$ cat src/rtl/riscv_pkg.sv
// Shared RISC-V core types: memory-op encoding and helpers for access size and direction.
package riscv_pkg;

  localparam int XLEN = 32;

  typedef enum logic [3:0] {
    MEM_NONE = 4'd0,
    MEM_LB   = 4'd1,
    MEM_LH   = 4'd2,
    MEM_LW   = 4'd3,
    MEM_LBU  = 4'd4,
    MEM_LHU  = 4'd5,
    MEM_SB   = 4'd6,
    MEM_SH   = 4'd7,
    MEM_SW   = 4'd8
  } mem_op_e;

  typedef enum logic [1:0] {
    SIZE_B = 2'd0,
    SIZE_H = 2'd1,
    SIZE_W = 2'd2
  } access_size_e;

  function automatic logic is_load(input mem_op_e op);
    return (op == MEM_LB) || (op == MEM_LH) || (op == MEM_LW) ||
           (op == MEM_LBU) || (op == MEM_LHU);
  endfunction

  function automatic logic is_store(input mem_op_e op);
    return (op == MEM_SB) || (op == MEM_SH) || (op == MEM_SW);
  endfunction

  function automatic access_size_e access_size(input mem_op_e op);
    case (op)
      MEM_LB, MEM_LBU, MEM_SB: return SIZE_B;
      MEM_LH, MEM_LHU, MEM_SH: return SIZE_H;
      default:                 return SIZE_W;
    endcase
  endfunction

  // Only half and word accesses can be misaligned; NONE ops never are.
  function automatic logic is_misaligned(input mem_op_e op, input logic [1:0] byte_off);
    if (!(is_load(op) || is_store(op))) return 1'b0;
    case (access_size(op))
      SIZE_H:  return byte_off[0];
      SIZE_W:  return |byte_off;
      default: return 1'b0;
    endcase
  endfunction

endpackage

$ cat src/rtl/lsu_data_align.sv
// Combinational lane steering: byte enables and replicated write data for stores,
// byte/half extraction with sign or zero extension for loads.
module lsu_data_align (
  input  logic [3:0]                 mem_op,
  input  logic [1:0]                 byte_off,
  input  logic [riscv_pkg::XLEN-1:0] store_data,
  input  logic [riscv_pkg::XLEN-1:0] load_word,
  output logic [3:0]                 be,
  output logic [riscv_pkg::XLEN-1:0] wdata,
  output logic [riscv_pkg::XLEN-1:0] load_data
);
  import riscv_pkg::*;

  mem_op_e     op;
  logic [7:0]  sel_byte;
  logic [15:0] sel_half;

  assign op       = mem_op_e'(mem_op);
  assign sel_byte = load_word[{byte_off, 3'b000} +: 8];
  assign sel_half = byte_off[1] ? load_word[31:16] : load_word[15:0];

  // Half and word lanes ignore the low offset bits, so misaligned addresses fold down.
  always_comb begin
    be    = 4'b0000;
    wdata = '0;
    case (access_size(op))
      SIZE_B: begin
        be    = 4'b0001 << byte_off;
        wdata = {4{store_data[7:0]}};
      end
      SIZE_H: begin
        be    = byte_off[1] ? 4'b1100 : 4'b0011;
        wdata = {2{store_data[15:0]}};
      end
      default: begin
        be    = 4'b1111;
        wdata = store_data;
      end
    endcase
  end

  always_comb begin
    load_data = '0;
    case (op)
      MEM_LB:  load_data = {{24{sel_byte[7]}}, sel_byte};
      MEM_LBU: load_data = {24'h000000, sel_byte};
      MEM_LH:  load_data = {{16{sel_half[15]}}, sel_half};
      MEM_LHU: load_data = {16'h0000, sel_half};
      MEM_LW:  load_data = load_word;
      default: load_data = '0;
    endcase
  end

endmodule

$ cat src/rtl/lsu_mem_stage.sv
// Memory-access stage: one outstanding data-memory transaction, aligned write-back data.
// Define MISALIGN_TRAP_EN to trap misaligned half/word accesses instead of folding the address.
module lsu_mem_stage #(
  parameter int XLEN   = 32,
  parameter int REG_AW = 5
) (
  input  logic              clk,
  input  logic              rst_n,
  input  logic              ex_valid,
  output logic              ex_ready,
  input  logic [XLEN-1:0]   ex_alu_result,
  input  logic [XLEN-1:0]   ex_store_data,
  input  logic [3:0]        ex_mem_op,
  input  logic [REG_AW-1:0] ex_rd,
  input  logic              ex_reg_write,
  output logic              mem_req,
  input  logic              mem_gnt,
  output logic              mem_we,
  output logic [XLEN-1:0]   mem_addr,
  output logic [XLEN-1:0]   mem_wdata,
  output logic [3:0]        mem_be,
  input  logic              mem_rvalid,
  input  logic [XLEN-1:0]   mem_rdata,
  output logic              wb_valid,
  input  logic              wb_ready,
  output logic [XLEN-1:0]   wb_data,
  output logic [REG_AW-1:0] wb_rd,
  output logic              wb_reg_write,
  output logic              wb_exc
);
  import riscv_pkg::*;

  typedef enum logic [1:0] {
    S_IDLE,
    S_REQ,
    S_WAIT,
    S_OUT
  } state_e;

  state_e            state, state_next;
  mem_op_e           ex_op, op_q;
  logic [XLEN-1:0]   addr_q, sdata_q;
  logic [REG_AW-1:0] rd_q;
  logic              reg_write_q;
  logic              accept, fault, direct_out, rsp_done;
  logic [3:0]        align_be;
  logic [XLEN-1:0]   align_wdata, align_load;

  assign ex_op = mem_op_e'(ex_mem_op);

`ifdef MISALIGN_TRAP_EN
  assign fault = is_misaligned(ex_op, ex_alu_result[1:0]);
`else
  assign fault = 1'b0;
`endif

  // Unknown op codes are treated like NONE so they can never stall the bus.
  assign direct_out = !(is_load(ex_op) || is_store(ex_op)) || fault;
  assign ex_ready   = (state == S_IDLE) || ((state == S_OUT) && wb_ready);
  assign accept     = ex_valid && ex_ready;
  assign rsp_done   = (state == S_WAIT) && mem_rvalid;

  always_ff @(posedge clk or negedge rst_n) begin
    if (!rst_n) state <= S_IDLE;
    else        state <= state_next;
  end

  always_comb begin
    state_next = state;
    case (state)
      S_IDLE, S_OUT: begin
        if (accept)                          state_next = direct_out ? S_OUT : S_REQ;
        else if ((state == S_OUT) && wb_ready) state_next = S_IDLE;
      end
      S_REQ:   if (mem_gnt)    state_next = S_WAIT;
      S_WAIT:  if (mem_rvalid) state_next = S_OUT;
      default: state_next = S_IDLE;
    endcase
  end

  always_ff @(posedge clk or negedge rst_n) begin
    if (!rst_n) begin
      op_q        <= MEM_NONE;
      addr_q      <= '0;
      sdata_q     <= '0;
      rd_q        <= '0;
      reg_write_q <= 1'b0;
    end else if (accept) begin
      op_q        <= ex_op;
      addr_q      <= ex_alu_result;
      sdata_q     <= ex_store_data;
      rd_q        <= ex_rd;
      reg_write_q <= ex_reg_write;
    end
  end

  // Write-back registers only change on entry to OUT, so a stalled WB sees them frozen.
  always_ff @(posedge clk or negedge rst_n) begin
    if (!rst_n) begin
      wb_data      <= '0;
      wb_rd        <= '0;
      wb_reg_write <= 1'b0;
    end else if (accept && direct_out) begin
      wb_data      <= ex_alu_result;
      wb_rd        <= ex_rd;
      wb_reg_write <= ex_reg_write && !fault;
    end else if (rsp_done) begin
      wb_data      <= is_load(op_q) ? align_load : addr_q;
      wb_rd        <= rd_q;
      wb_reg_write <= is_load(op_q) && reg_write_q;
    end
  end

`ifdef MISALIGN_TRAP_EN
  always_ff @(posedge clk or negedge rst_n) begin
    if (!rst_n)                    wb_exc <= 1'b0;
    else if (accept && direct_out) wb_exc <= fault;
    else if (rsp_done)             wb_exc <= 1'b0;
  end
`else
  assign wb_exc = 1'b0;
`endif

  lsu_data_align u_align (
    .mem_op     (op_q),
    .byte_off   (addr_q[1:0]),
    .store_data (sdata_q),
    .load_word  (mem_rdata),
    .be         (align_be),
    .wdata      (align_wdata),
    .load_data  (align_load)
  );

  assign wb_valid  = (state == S_OUT);
  assign mem_req   = (state == S_REQ);
  assign mem_we    = mem_req && is_store(op_q);
  assign mem_addr  = mem_req ? {addr_q[XLEN-1:2], 2'b00} : '0;
  assign mem_be    = mem_req ? align_be : 4'b0000;
  assign mem_wdata = mem_we ? align_wdata : '0;

endmodule

$ cat config.mk
export PLATFORM = asap7
export DESIGN_NAME = lsu_mem_stage
export DESIGN_NICKNAME = d
export VERILOG_FILES = /design/src/rtl/riscv_pkg.sv /design/src/rtl/lsu_data_align.sv /design/src/rtl/lsu_mem_stage.sv
export SDC_FILE = /design/constraint.sdc
export NUM_CORES = 1
export LEC_CHECK = 0
export ABC_AREA = 1
export BUFFER_PORTS_ARGS = -buffer_cell BUFx3_ASAP7_75t_R
export CAP_MARGIN = 25
export CORE_AREA = 1 1 15.7 15.9
export CORNER = BC
export CTS_CLUSTER_DIAMETER = 25
export DETAILED_ROUTE_END_ITERATION = 10
export DIE_AREA = 0 0 16.7 16.9
export PLACE_DENSITY = 0.89
export SLEW_MARGIN = 15
export SYNTH_ARGS = -nofsm -noshare
export SYNTH_HDL_FRONTEND = slang
export SYNTH_HIERARCHICAL = 1
export SYNTH_MINIMUM_KEEP_SIZE = 0
export SYNTH_SLANG_ARGS = --single-unit
$ cat constraint.sdc
# times in ps, capacitances in fF
create_clock -name clk -period 427 [get_ports clk]
set_input_delay 106.75 -clock clk [delete_from_list [all_inputs] [get_ports clk]]
set_output_delay 106.75 -clock clk [all_outputs]
set_load 3 [all_outputs]
==> summary.md, run 1 <==
| Metric | Value |
|---|---|
| ANT nets after route | `0` |
| Vias in the first global route | `9238` |
| Worst Hold Launch | `wb_rd[1]$_DFFE_PN0P_` |
| Top Layer Used | `M5` |
| Total GRT Usage | `12.9%` |
| Crit path from | `op_q[0]$_DFFE_PN0P_` |
| Layout Skew | `3.94 ps` |
| Site row count | `54` |
| Longest Clk Path Bufs | `2` |
| Layout cell share with drive strength beyond 1 | `27.8%` |
| Tcrit/Tclk final | `96.7%` |
| Final Max Tran Viols | `0` |
| DPL Wire Length | `2230 µm` |
| Synth top area cells | `DFFASRHQNx1 (33%), NOR2x1 (13%), NAND3x1 (8.3%)` |
| # clock sinks | `114` |
| Die height | `16.9 µm` |
| Top cells by instance count after synthesis | `NOR2x1 (190), INVx1 (136), DFFASRHQNx1 (114)` |
| I/O pin cnt | `223` |
| Setup crit end kind | `primary output` |
| DR WL/cell | `2.03 µm` |
| Core area | `213 µm²` |
| CTS tree | `built` |
| Post-route DRC | `0` |
| Final setup fails | `0` |
| H-tree depth | `4` |
| Fin crit period | `413 ps` |
| Slowest stage cell, crit path | `DFFASRHQNx1` |
| Power Density | `23200 mW/mm²` |
| Final setup margin | `14.2 ps` |
| Largest net degree at the start of global routing | `57` |
| Placed cells | `1421` |
| Hold Path Class | `register to register` |
| Setup TNS | `0 ps` |
| Diodes inserted | `0` |
| Routed length on M4 | `384 µm` |
| Initial DRC count | `173` |
| Maximum VDD drop | `9.21 mV` |
| Hold_buf cts | `0` |
| Required time of the critical path | `320 ps` |
| Most frequent cell after synthesis | `NOR2x1` |
| Worst-Margin Slew | `159 ps` |
| Die span in x | `16.7 µm` |
| Final std cells w/o fill | `1459` |
| First-pass GRT wire length | `4680 µm` |
| CTS Buf Count | `17` |
| Fraction of registers with async set/reset | `100%` |
| Crit-path max cell delay | `46 ps` |
| Pwr Total | `3.67 mW` |
| Post-synthesis cell area | `130 µm²` |
| Filler cell count | `1121` |
| Worst-path cell chain | `INVx1, INVx1, NOR2x1, OAI21x1, BUFx4f, NAND2x2, BUFx6f, NOR2x1, NOR2x1, AND2x2, BUFx3` |
| Critical path class | `register to primary output` |
| Final #Nets | `1450` |
| Main synth FF type | `DFFASRHQNx1` |
| Syn avg cell area | `0.125 µm²` |
| Layout area overhead | `22.1%` |
| Register bit total from synthesis | `114` |
| Worst r2r src | `addr_q[0]$_DFFE_PN0P_` |
| Worst-path fanout max | `17` |
| Clk pin slew, worst setup/hold paths | `11 ps` |
| M3 WL | `1460 µm` |
| Most used cell, CP | `NOR2x1` |
| Final GP Congestion | `0.561` |
| Count of cell types in the netlist | `33` |
| Worst-skew pair later-pin latency | `63 ps` |
| Setup WS pre-CTS | `66.5 ps` |
| Root buf cell | `BUFx4` |
| Routed WL | `2970 µm` |
| CP arrival | `306 ps` |
| Slew headroom | `50.3%` |
| Critical Path Start Type | `register` |
| Port bufs | `219` |
| Drt via density | `6.81` |
| Max-cap violations | `0` |
| Yosys warnings | `33` |
| DRT M2 WL | `991 µm` |
| GR Overflow Total | `0` |
| F_max | `2420 MHz` |
| Synth top area share | `33.3%` |
| Synthesized instance count | `1037` |
| Leakage | `85.1 nW` |
| Area leader, netlist | `DFFASRHQNx1` |
| Initial Util | `60.8%` |
| Register area share after synthesis | `33.3%` |
| DR vias | `9934` |
| Die Area | `282 µm²` |
| Hold Violations, Final | `0` |
| First-pass detailed-route iteration total | `4` |
| Status | `complete, no violations` |
state kept, by name (all words and copies together) (netlist names):
| signal | count |
|---|---|
| op_q | 4 |
| state | 2 |
| addr_q | 32 |
| rd_q | 5 |
| sdata_q | 32 |
| wb_reg_write | 1 |
| wb_data | 32 |
| wb_rd | 5 |
| reg_write_q | 1 |
cell type report:
| type | instances | area [µm²] | area share (%) |
|---|---|---|---|
| tie | 117 | 5.12 | 3.23 |
| inverter | 143 | 6.43 | 4.06 |
| sequential | 114 | 43.2 | 27.3 |
| multi-input combinational | 702 | 73.2 | 46.2 |
| clock buffer | 22 | 4.26 | 2.69 |
| timing repair buffer | 243 | 22.0 | 13.9 |
| clock inverter | 10 | 0.875 | 0.553 |
| tap | 108 | 3.15 | 1.99 |
per-stage QoR:
| stage | util, % | hold WS, ps | area, µm² |
|---|---|---|---|
| final | 74.2 | 38.7 | 158 |
| after global routing | 74.2 | 40.9 | 158 |
| after CTS | 73.8 | 39.1 | 157 |
| after detailed placement | 71.4 | 38.9 | 152 |
| after global placement | 71.2 | 38.4 | 152 |
| after floorplan | - | 36.9 | 135 |
cell families (layout without fill, tap and decap cells):
group / after synthesis / count (layout) / synth area share (%)
buffers and inverters: 220 / 418 / 10.2
AOI/OAI and AO/OA: 241 / 241 / 20.6
xor gates and xnor gates: 2 / 2 / 0.259
other: 2 / 117 / 0.0675
DFF: 114 / 114 / 33.3
and+or+nand+nor: 458 / 459 / 35.5
layer usage:
metal / GRT usage [%] / vias to the layer above
M7: 0 / -
M6: 0 / 0
M5: 3.89 / 0
M4: 4.37 / 138
M3: 25.9 / 754
M2: 29.1 / 5299
M1: - / 3743
path summary, 6_finish.rpt:
path	depth (start not counted)	slack, ps	end
worst max register to register	8	73	wb_data[27]$_DFFE_PN0P_
max in group asynchronous	2	308	op_q[3]$_DFFE_PN0P_
min in group asynchronous	1	45	wb_data[27]$_DFFE_PN0P_
worst min register to register	1	39	wb_rd[1]$_DFFE_PN0P_
worst min-delay path	1	39	wb_rd[1]$_DFFE_PN0P_
worst max-delay path	11	14	mem_wdata[23]
cell usage in the layout, fill, tap and decap left out, types with 2 or more instances in the layout:
master	Yosys	layout
INVx4	1	3
BUFx6f	8	5
INVx2	5	7
AND2x2	71	71
AOI211x1	26	26
NAND3x2	2	2
INVx1	136	134
INVx5	0	4
OAI21x1	53	53
DFFASRHQNx1	114	114
NAND3x1	67	67
INVx3	1	5
TIELOx1	1	3
AOI21x1	35	35
NOR2x2	3	4
OA21x2	8	8
TIEHIx1	1	114
NOR2x1	190	190
NAND2x2	4	4
BUFx8	0	2
AOI22x1	11	11
BUFx16f	0	2
AO21x1	107	107
BUFx12	0	2
AND3x1	8	8
BUFx10	0	16
BUFx3	22	235
NAND2x1	109	109
critical path: cells and delay by family, from the launching register on:
kind	cells	cell delay, ps
AND/OR/NAND/NOR	5	60
buffers and inverters	5	105
AO/OA/AOI/OAI	1	28
flip-flops	1	46
timing repair:
| item | 4_1_cts | 5_1_grt |
|---|---|---|
| gates cloned | 1 | 0 |
| setup buffers | 0 | 4 |
| gates resized for setup | 0 | 3 |
| setup endpoints to repair | 1 | 15 |
| pin swaps | 1 | 2 |
| endpoints found under the hold margin | 0 | 0 |
where the power goes:
part	switching, mW	leakage (nW)	total (mW)	internal [mW]
Clock	0.192	4.66	0.483	0.291
Combinational	1.39	67.2	2.31	0.922
Sequential	0.165	13.2	0.873	0.708
Total	1.75	85.1	3.67	1.92
No activity file was read; power rests on OpenSTA's default activity.
==> run 2, diff against run 1 <==
--- a/config.mk
+++ b/config.mk
@@ -8,12 +8,12 @@
 export ABC_AREA = 1
 export BUFFER_PORTS_ARGS = -buffer_cell BUFx3_ASAP7_75t_R
 export CAP_MARGIN = 25
-export CORE_AREA = 1 1 15.7 15.9
+export CORE_AREA = 1 1 16.4 16.6
 export CORNER = BC
 export CTS_CLUSTER_DIAMETER = 25
 export DETAILED_ROUTE_END_ITERATION = 10
-export DIE_AREA = 0 0 16.7 16.9
-export PLACE_DENSITY = 0.89
+export DIE_AREA = 0 0 17.4 17.6
+export PLACE_DENSITY = 0.82
 export SLEW_MARGIN = 15
 export SYNTH_ARGS = -nofsm -noshare
 export SYNTH_HDL_FRONTEND = slang
==> constraint.sdc (replaced) <==
# times in ps, capacitances in fF
create_clock -name clk -period 400 [get_ports clk]
set_input_delay 80 -clock clk [delete_from_list [all_inputs] [get_ports clk]]
set_output_delay 80 -clock clk [all_outputs]
set_load 3 [all_outputs]
==> run 2 against run 1 <==
- cell count increased by 0.41%
- clock power up 6.4%
- via count is 2.4% lower
- clock-buffer cell count is the same
- critical path depth unchanged
- core utilization down 7.2 points
- flip-flop and latch count is the same
- register-to-register slack improved by 25 ps
- clock skew down 0.22 ps
- non-clock buffer count did not move
- worst setup slack better by 1.9 ps
- die area is 8.5% higher
==> summary.md, run 2 (synthesized netlist as in run 1, its figures left out) <==
| Metric | Value |
|---|---|
| Hold Path Class | `input port to async pin` |
| Critical Path Start Type | `register` |
| Core area | `236 µm²` |
| Clk pin slew, worst setup/hold paths | `11 ps` |
| CTS Buf Count | `17` |
| Final GP Congestion | `0.561` |
| Longest Clk Path Bufs | `2` |
| H-tree depth | `4` |
| Critical path class | `register to primary output` |
| Crit-path max cell delay | `45 ps` |
| Final setup margin | `16.0 ps` |
| Leakage | `84.7 nW` |
| Largest registers | `addr_q x32, sdata_q x32, wb_data x32` |
| Root buf cell | `BUFx4` |
| ANT nets after route | `0` |
| Die span in x | `17.4 µm` |
| Commonest non-fill, non-tap cell in the layout | `BUFx3` |
| CTS tree | `built` |
| Flop2flop setup slack | `98 ps` |
| RSZ-0062 raised after global routing | `false` |
| Power Density | `24700 mW/mm²` |
| Initial Util | `54.9%` |
| Diodes inserted | `0` |
| Setup crit end kind | `primary output` |
| DPL Wire Length | `2250 µm` |
| Final instance area | `158 µm²` |
| Layout area overhead | `21.9%` |
| DR WL/cell | `2.02 µm` |
| Worst-path cell chain | `INVx1, INVx1, NOR2x1, OAI21x1, BUFx4f, NAND2x2, BUFx6f, NOR2x1, NOR2x1, AND2x2, BUFx3` |
| # clock sinks | `114` |
| Status | `complete, no violations` |
| Most used cell, CP | `NOR2x1` |
| Worst R2R Path Depth | `11` |
| I/O pin cnt | `223` |
| F_max | `2600 MHz` |
| Worst r2r src | `op_q[1]$_DFFE_PN0P_` |
| Fin crit period | `384 ps` |
| Max-cap violations | `0` |
| Layout Skew | `3.72 ps` |
| Layout cell share with drive strength beyond 1 | `27.8%` |
| Placement Cell Area | `152 µm²` |
| Die height | `17.6 µm` |
| Hold Violations, Final | `0` |
| GR Overflow Total | `0` |
| Required time of the critical path | `320 ps` |
| Filler cell count | `1296` |
| Slowest stage cell, crit path | `DFFASRHQNx1` |
| Vias in the first global route | `9106` |
| Worst-skew pair later-pin latency | `63 ps` |
| Tcrit/Tclk final | `96.0%` |
| Drt via density | `6.62` |
| Site row count | `57` |
| Final Max Tran Viols | `0` |
| Die Area | `306 µm²` |
| Setup WS pre-CTS | `64.5 ps` |
| Worst-path fanout max | `17` |
| First-pass GRT wire length | `4640 µm` |
| DR vias | `9691` |
| Slew headroom | `50.5%` |
| Final setup fails | `0` |
| Final #Nets | `1450` |
| CP arrival | `304 ps` |
| Worst-Margin Slew | `158 ps` |
| Setup TNS | `0 ps` |
| Total GRT Usage | `11.9%` |
| Largest net degree at the start of global routing | `56` |
| Port bufs | `219` |
| Initial DRC count | `174` |
| Routed WL | `2960 µm` |
| Post-route DRC | `0` |
| Most frequent cells in the layout | `BUFx3 (236), NOR2x1 (190), INVx1 (134), DFFASRHQNx1 (114), TIEHIx1 (114)` |
| RR Endpoint | `wb_data[31]$_DFFE_PN0P_` |
| First-pass detailed-route iteration total | `4` |
| Maximum VDD drop | `6.72 mV` |
## run 2: changes by cell type in the layout (fill, tap and decap cells not counted)
cell / delta
BUFx16f: -2
BUFx3: +1
BUFx6f: +1
INVx3: +1
INVx4: -2
INVx5: +1
## run 2: how the worst max path moves through the flow
stage	from	to	slack, ps	cells after the start
floorplan	op_q[2]$_DFFE_PN0P_	mem_be[0]	108	7
global placement	op_q[2]$_DFFE_PN0P_	mem_wdata[8]	70	8
detailed placement	op_q[2]$_DFFE_PN0P_	mem_wdata[11]	64	8
CTS	op_q[2]$_DFFE_PN0P_	mem_wdata[18]	0.6	9
global route	op_q[0]$_DFFE_PN0P_	mem_wdata[22]	2	11
finish	op_q[0]$_DFFE_PN0P_	mem_wdata[18]	16	11
## run 2: through the flow
stage	hold WS, ps	utilization [%]	power, mW	std cells
floorplan	36.9	-	2.96	1152
global placement	37.9	64.5	3.33	1428
detailed placement	38.3	64.5	3.36	1428
CTS	25.3	66.7	3.88	1461
global route	21.4	67.0	4.04	1465
finish	21.9	67.0	3.90	1465
## run 2: repair_timing
item,4_1_cts,5_1_grt
endpoints found under the hold margin,0,0
setup buffers,0,4
pin swaps,1,2
gates cloned,1,0
endpoints found under the setup margin,8,19
hold buffers,0,0
gates resized for setup,0,3
## run 2: layer usage
layer / global-route usage (%) / wire, µm / vias to the layer above
M7: 0 / 0 / -
M6: 0 / 0 / 0
M5: 4.07 / 155 / 2
M4: 4.63 / 357 / 141
M3: 22.7 / 1390 / 642
M2: 27.2 / 1060 / 5162
M1: - / - / 3744
## run 2: where the power goes
part	total [mW]	switching [mW]	internal [mW]
registers	0.933	0.178	0.755
logic	2.45	1.48	0.974
clock network	0.514	0.204	0.310
## run 2: layout make-up
| type | count | area (µm²) | area share [%] |
|---|---|---|---|
| clock inverters | 10 | 0.875 | 0.553 |
| tie cells | 117 | 5.12 | 3.24 |
| repair buffers | 243 | 21.6 | 13.7 |
| flip-flops and latches | 114 | 43.2 | 27.3 |
| clock buffers | 22 | 4.26 | 2.69 |
| inverters | 143 | 6.43 | 4.07 |
| well taps | 114 | 3.32 | 2.10 |
| multi-input cells | 702 | 73.2 | 46.3 |
## run 2: critical path: cells and delay by family, from the launching register on
kind / cells / cell delay, ps
AOI/OAI and AO/OA: 1 / 27
buffers and inverters: 5 / 104
and+or+nand+nor: 5 / 60
DFF: 1 / 45
==> run 3, diff against run 2 <==
--- a/config.mk
+++ b/config.mk
@@ -8,12 +8,13 @@
 export ABC_AREA = 1
 export BUFFER_PORTS_ARGS = -buffer_cell BUFx3_ASAP7_75t_R
 export CAP_MARGIN = 25
-export CORE_AREA = 1 1 16.4 16.6
+export CORE_AREA = 1 1 16.2 16.4
 export CORNER = BC
+export CTS_BUF_LIST = BUFx8_ASAP7_75t_R
 export CTS_CLUSTER_DIAMETER = 25
 export DETAILED_ROUTE_END_ITERATION = 10
-export DIE_AREA = 0 0 17.4 17.6
-export PLACE_DENSITY = 0.82
+export DIE_AREA = 0 0 17.2 17.4
+export PLACE_DENSITY = 0.84
 export SLEW_MARGIN = 15
 export SYNTH_ARGS = -nofsm -noshare
 export SYNTH_HDL_FRONTEND = slang
==> constraint.sdc (replaced) <==
# times in ps, capacitances in fF
create_clock -name clk -period 400 [get_ports clk]
set_input_delay 80 -clock clk [delete_from_list [all_inputs] [get_ports clk]]
set_output_delay 80 -clock clk [all_outputs]
set_load 0.5 [all_outputs]
==> run 3 against run 2 <==
- routed wire length increased by 0.24%
- clock power decreased by 16%
- worst setup slack improved by 0.31 ps
- non-clock buffer count decreased by 5
- critical path depth down 2
- via count shrank 0.54%
- die area down 2.3%
- first-iteration DRC count increased by 2.9%
- flip-flop and latch count unchanged
- critical endpoint is now mem_wdata[11]
- hold slack gained 17 ps
- sequential share of layout area increased by 0.23 points
- design area shrank 0.83%
==> summary.md, run 3 (synthesized netlist as in run 1, its figures left out) <==
| Metric | Value |
|---|---|
| Status | `complete, no violations` |
| DRT M2 WL | `1070 µm` |
| Largest registers | `addr_q x32, sdata_q x32, wb_data x32` |
| Hold Violations, Final | `0` |
| DR vias | `9639` |
| Clk pwr share | `11.9%` |
| GR Overflow Total | `0` |
| Leakage | `83.2 nW` |
| Switching share of power | `47.0%` |
| Root buf cell | `BUFx8` |
| Combinational Power Share | `62.4%` |
| CTS tree | `built` |
| Setup TNS | `0 ps` |
| Maximum VDD drop | `8.47 mV` |
| Required time of the critical path | `320 ps` |
| Final #Nets | `1444` |
| Largest net degree at the start of global routing | `57` |
| Worst-path cell chain | `INVx1, INVx2, NAND3x2, NAND2x2, NOR2x2, NAND2x1, OAI21x1, AND2x2, BUFx3` |
| Worst-Margin Slew | `190 ps` |
| Net load switching power | `1.71 mW` |
| Post-route DRC | `0` |
| Final Max Tran Viols | `0` |
| Final GP Congestion | `0.574` |
| Setup crit end kind | `primary output` |
| Die Area | `299 µm²` |
| Commonest non-fill, non-tap cell in the layout | `BUFx3` |
| Initial DRC count | `179` |
| Die span in x | `17.2 µm` |
| Power Density | `23100 mW/mm²` |
| Slew headroom | `40.5%` |
| Clk pin slew, worst setup/hold paths | `13 ps` |
| Longest Clk Path Bufs | `2` |
| CTS Buf Count | `17` |
| M3 WL | `1430 µm` |
| DPL Wire Length | `2270 µm` |
| Layout area overhead | `20.9%` |
| Layout cell share with drive strength beyond 1 | `27.4%` |
| Hold Path Class | `input port to async pin` |
| Diodes inserted | `0` |
| First-pass GRT wire length | `4680 µm` |
| RSZ-0062 raised after global routing | `false` |
| DR WL/cell | `2.04 µm` |
| H-tree depth | `4` |
| Vias in the first global route | `9128` |
| Initial Util | `56.5%` |
| Worst-skew pair later-pin latency | `49 ps` |
| Worst-path fanout max | `26` |
| Site row count | `56` |
| Fin crit period | `384 ps` |
| I/O pin cnt | `223` |
| Critical path class | `register to primary output` |
| Hold_buf cts | `0` |
| ANT nets after route | `0` |
| Port bufs | `219` |
| # clock sinks | `114` |
| Placed cells | `1425` |
| Post-cts sizing count | `0` |
| Post-CTS Setup Repair Bufs | `0` |
| F_max | `2610 MHz` |
| Die height | `17.4 µm` |
| First-pass detailed-route iteration total | `4` |
| Tcrit/Tclk final | `95.9%` |
| Most frequent cells in the layout | `BUFx3 (234), NOR2x1 (190), INVx1 (135), DFFASRHQNx1 (114), TIEHIx1 (114)` |
| Final setup fails | `0` |
| Final setup margin | `16.3 ps` |
| Crit-path max cell delay | `46 ps` |
| Setup WS pre-CTS | `69.7 ps` |
| Final std cells w/o fill | `1457` |
| Routed WL | `2970 µm` |
| Total GRT Usage | `12.1%` |
| Core area | `229 µm²` |
| Layout Skew | `3.86 ps` |
| P_int | `1.92 mW` |
| Critical Path Start Type | `register` |
| Seq pwr share | `25.7%` |
| Final core occ | `68.3%` |
| Drt via density | `6.62` |
| Max-cap violations | `0` |
| Slowest stage cell, crit path | `DFFASRHQNx1` |
| CP arrival | `304 ps` |
| Routed length on M4 | `333 µm` |
[run 3: power groups by stage]
| stage | combinational, mW | clock [mW] | sequential, mW |
|---|---|---|---|
| 4_1_cts | 2.27 | 0.433 | 0.932 |
| 2_1_floorplan | 1.91 | 0 | 0.908 |
| 3_3_place_gp | 2.24 | 0 | 0.937 |
| 6_report | 2.26 | 0.432 | 0.932 |
| 5_1_grt | 2.37 | 0.449 | 0.944 |
| 3_5_place_dp | 2.26 | 0 | 0.941 |
[run 3: final cells by class]
class / instances / area, µm²
Sequential cell: 114 / 43.2
Tap cell: 112 / 3.27
Fill cell: 1205 / 72.7
Multi-Input combinational cell: 701 / 73.1
Clock inverter: 14 / 1.47
Clock buffer: 18 / 3.15
Tie cell: 117 / 5.12
Inverter: 143 / 6.42
Timing Repair Buffer: 238 / 21.1
[run 3: worst paths after layout]
path / start / end / slack (ps) / depth (start not counted)
min in group clk: wb_rd[1]$_DFFE_PN0P_ / wb_rd[1]$_DFFE_PN0P_ / 39 / 1
worst min register to register: wb_rd[1]$_DFFE_PN0P_ / wb_rd[1]$_DFFE_PN0P_ / 39 / 1
worst max-delay path: op_q[3]$_DFFE_PN0P_ / mem_wdata[11] / 16 / 9
max in group asynchronous: rst_n / sdata_q[9]$_DFFE_PN0P_ / 257 / 2
worst max register to register: addr_q[0]$_DFFE_PN0P_ / wb_data[25]$_DFFE_PN0P_ / 79 / 9
worst min-delay path: rst_n / addr_q[25]$_DFFE_PN0P_ / 39 / 1
[run 3: routing by layer]
metal	vias to the layer above	track usage (%)	share of wire, %
M4	132	4.41	11
M2	5121	27.5	36
M6	0	0	0
M1	3731	-	-
M7	-	0	0
M5	0	3.79	4.6
M3	655	23.9	48
[run 3: metrics by stage]
stage	total power, mW	cell area, µm²	hold WS, ps
after floorplan	2.81	135	36.9
after global placement	3.17	152	38.8
after detailed placement	3.20	152	39.3
after CTS	3.63	157	39.5
after global routing	3.76	157	40.0
final	3.63	157	39.0
[run 3: worst max-delay path: cells and delay by family, from the launching register on]
kind | cells | cell delay [ps]
simple gates | 5 | 135
buf+inv | 3 | 53
flops | 1 | 46
compound gates | 1 | 11
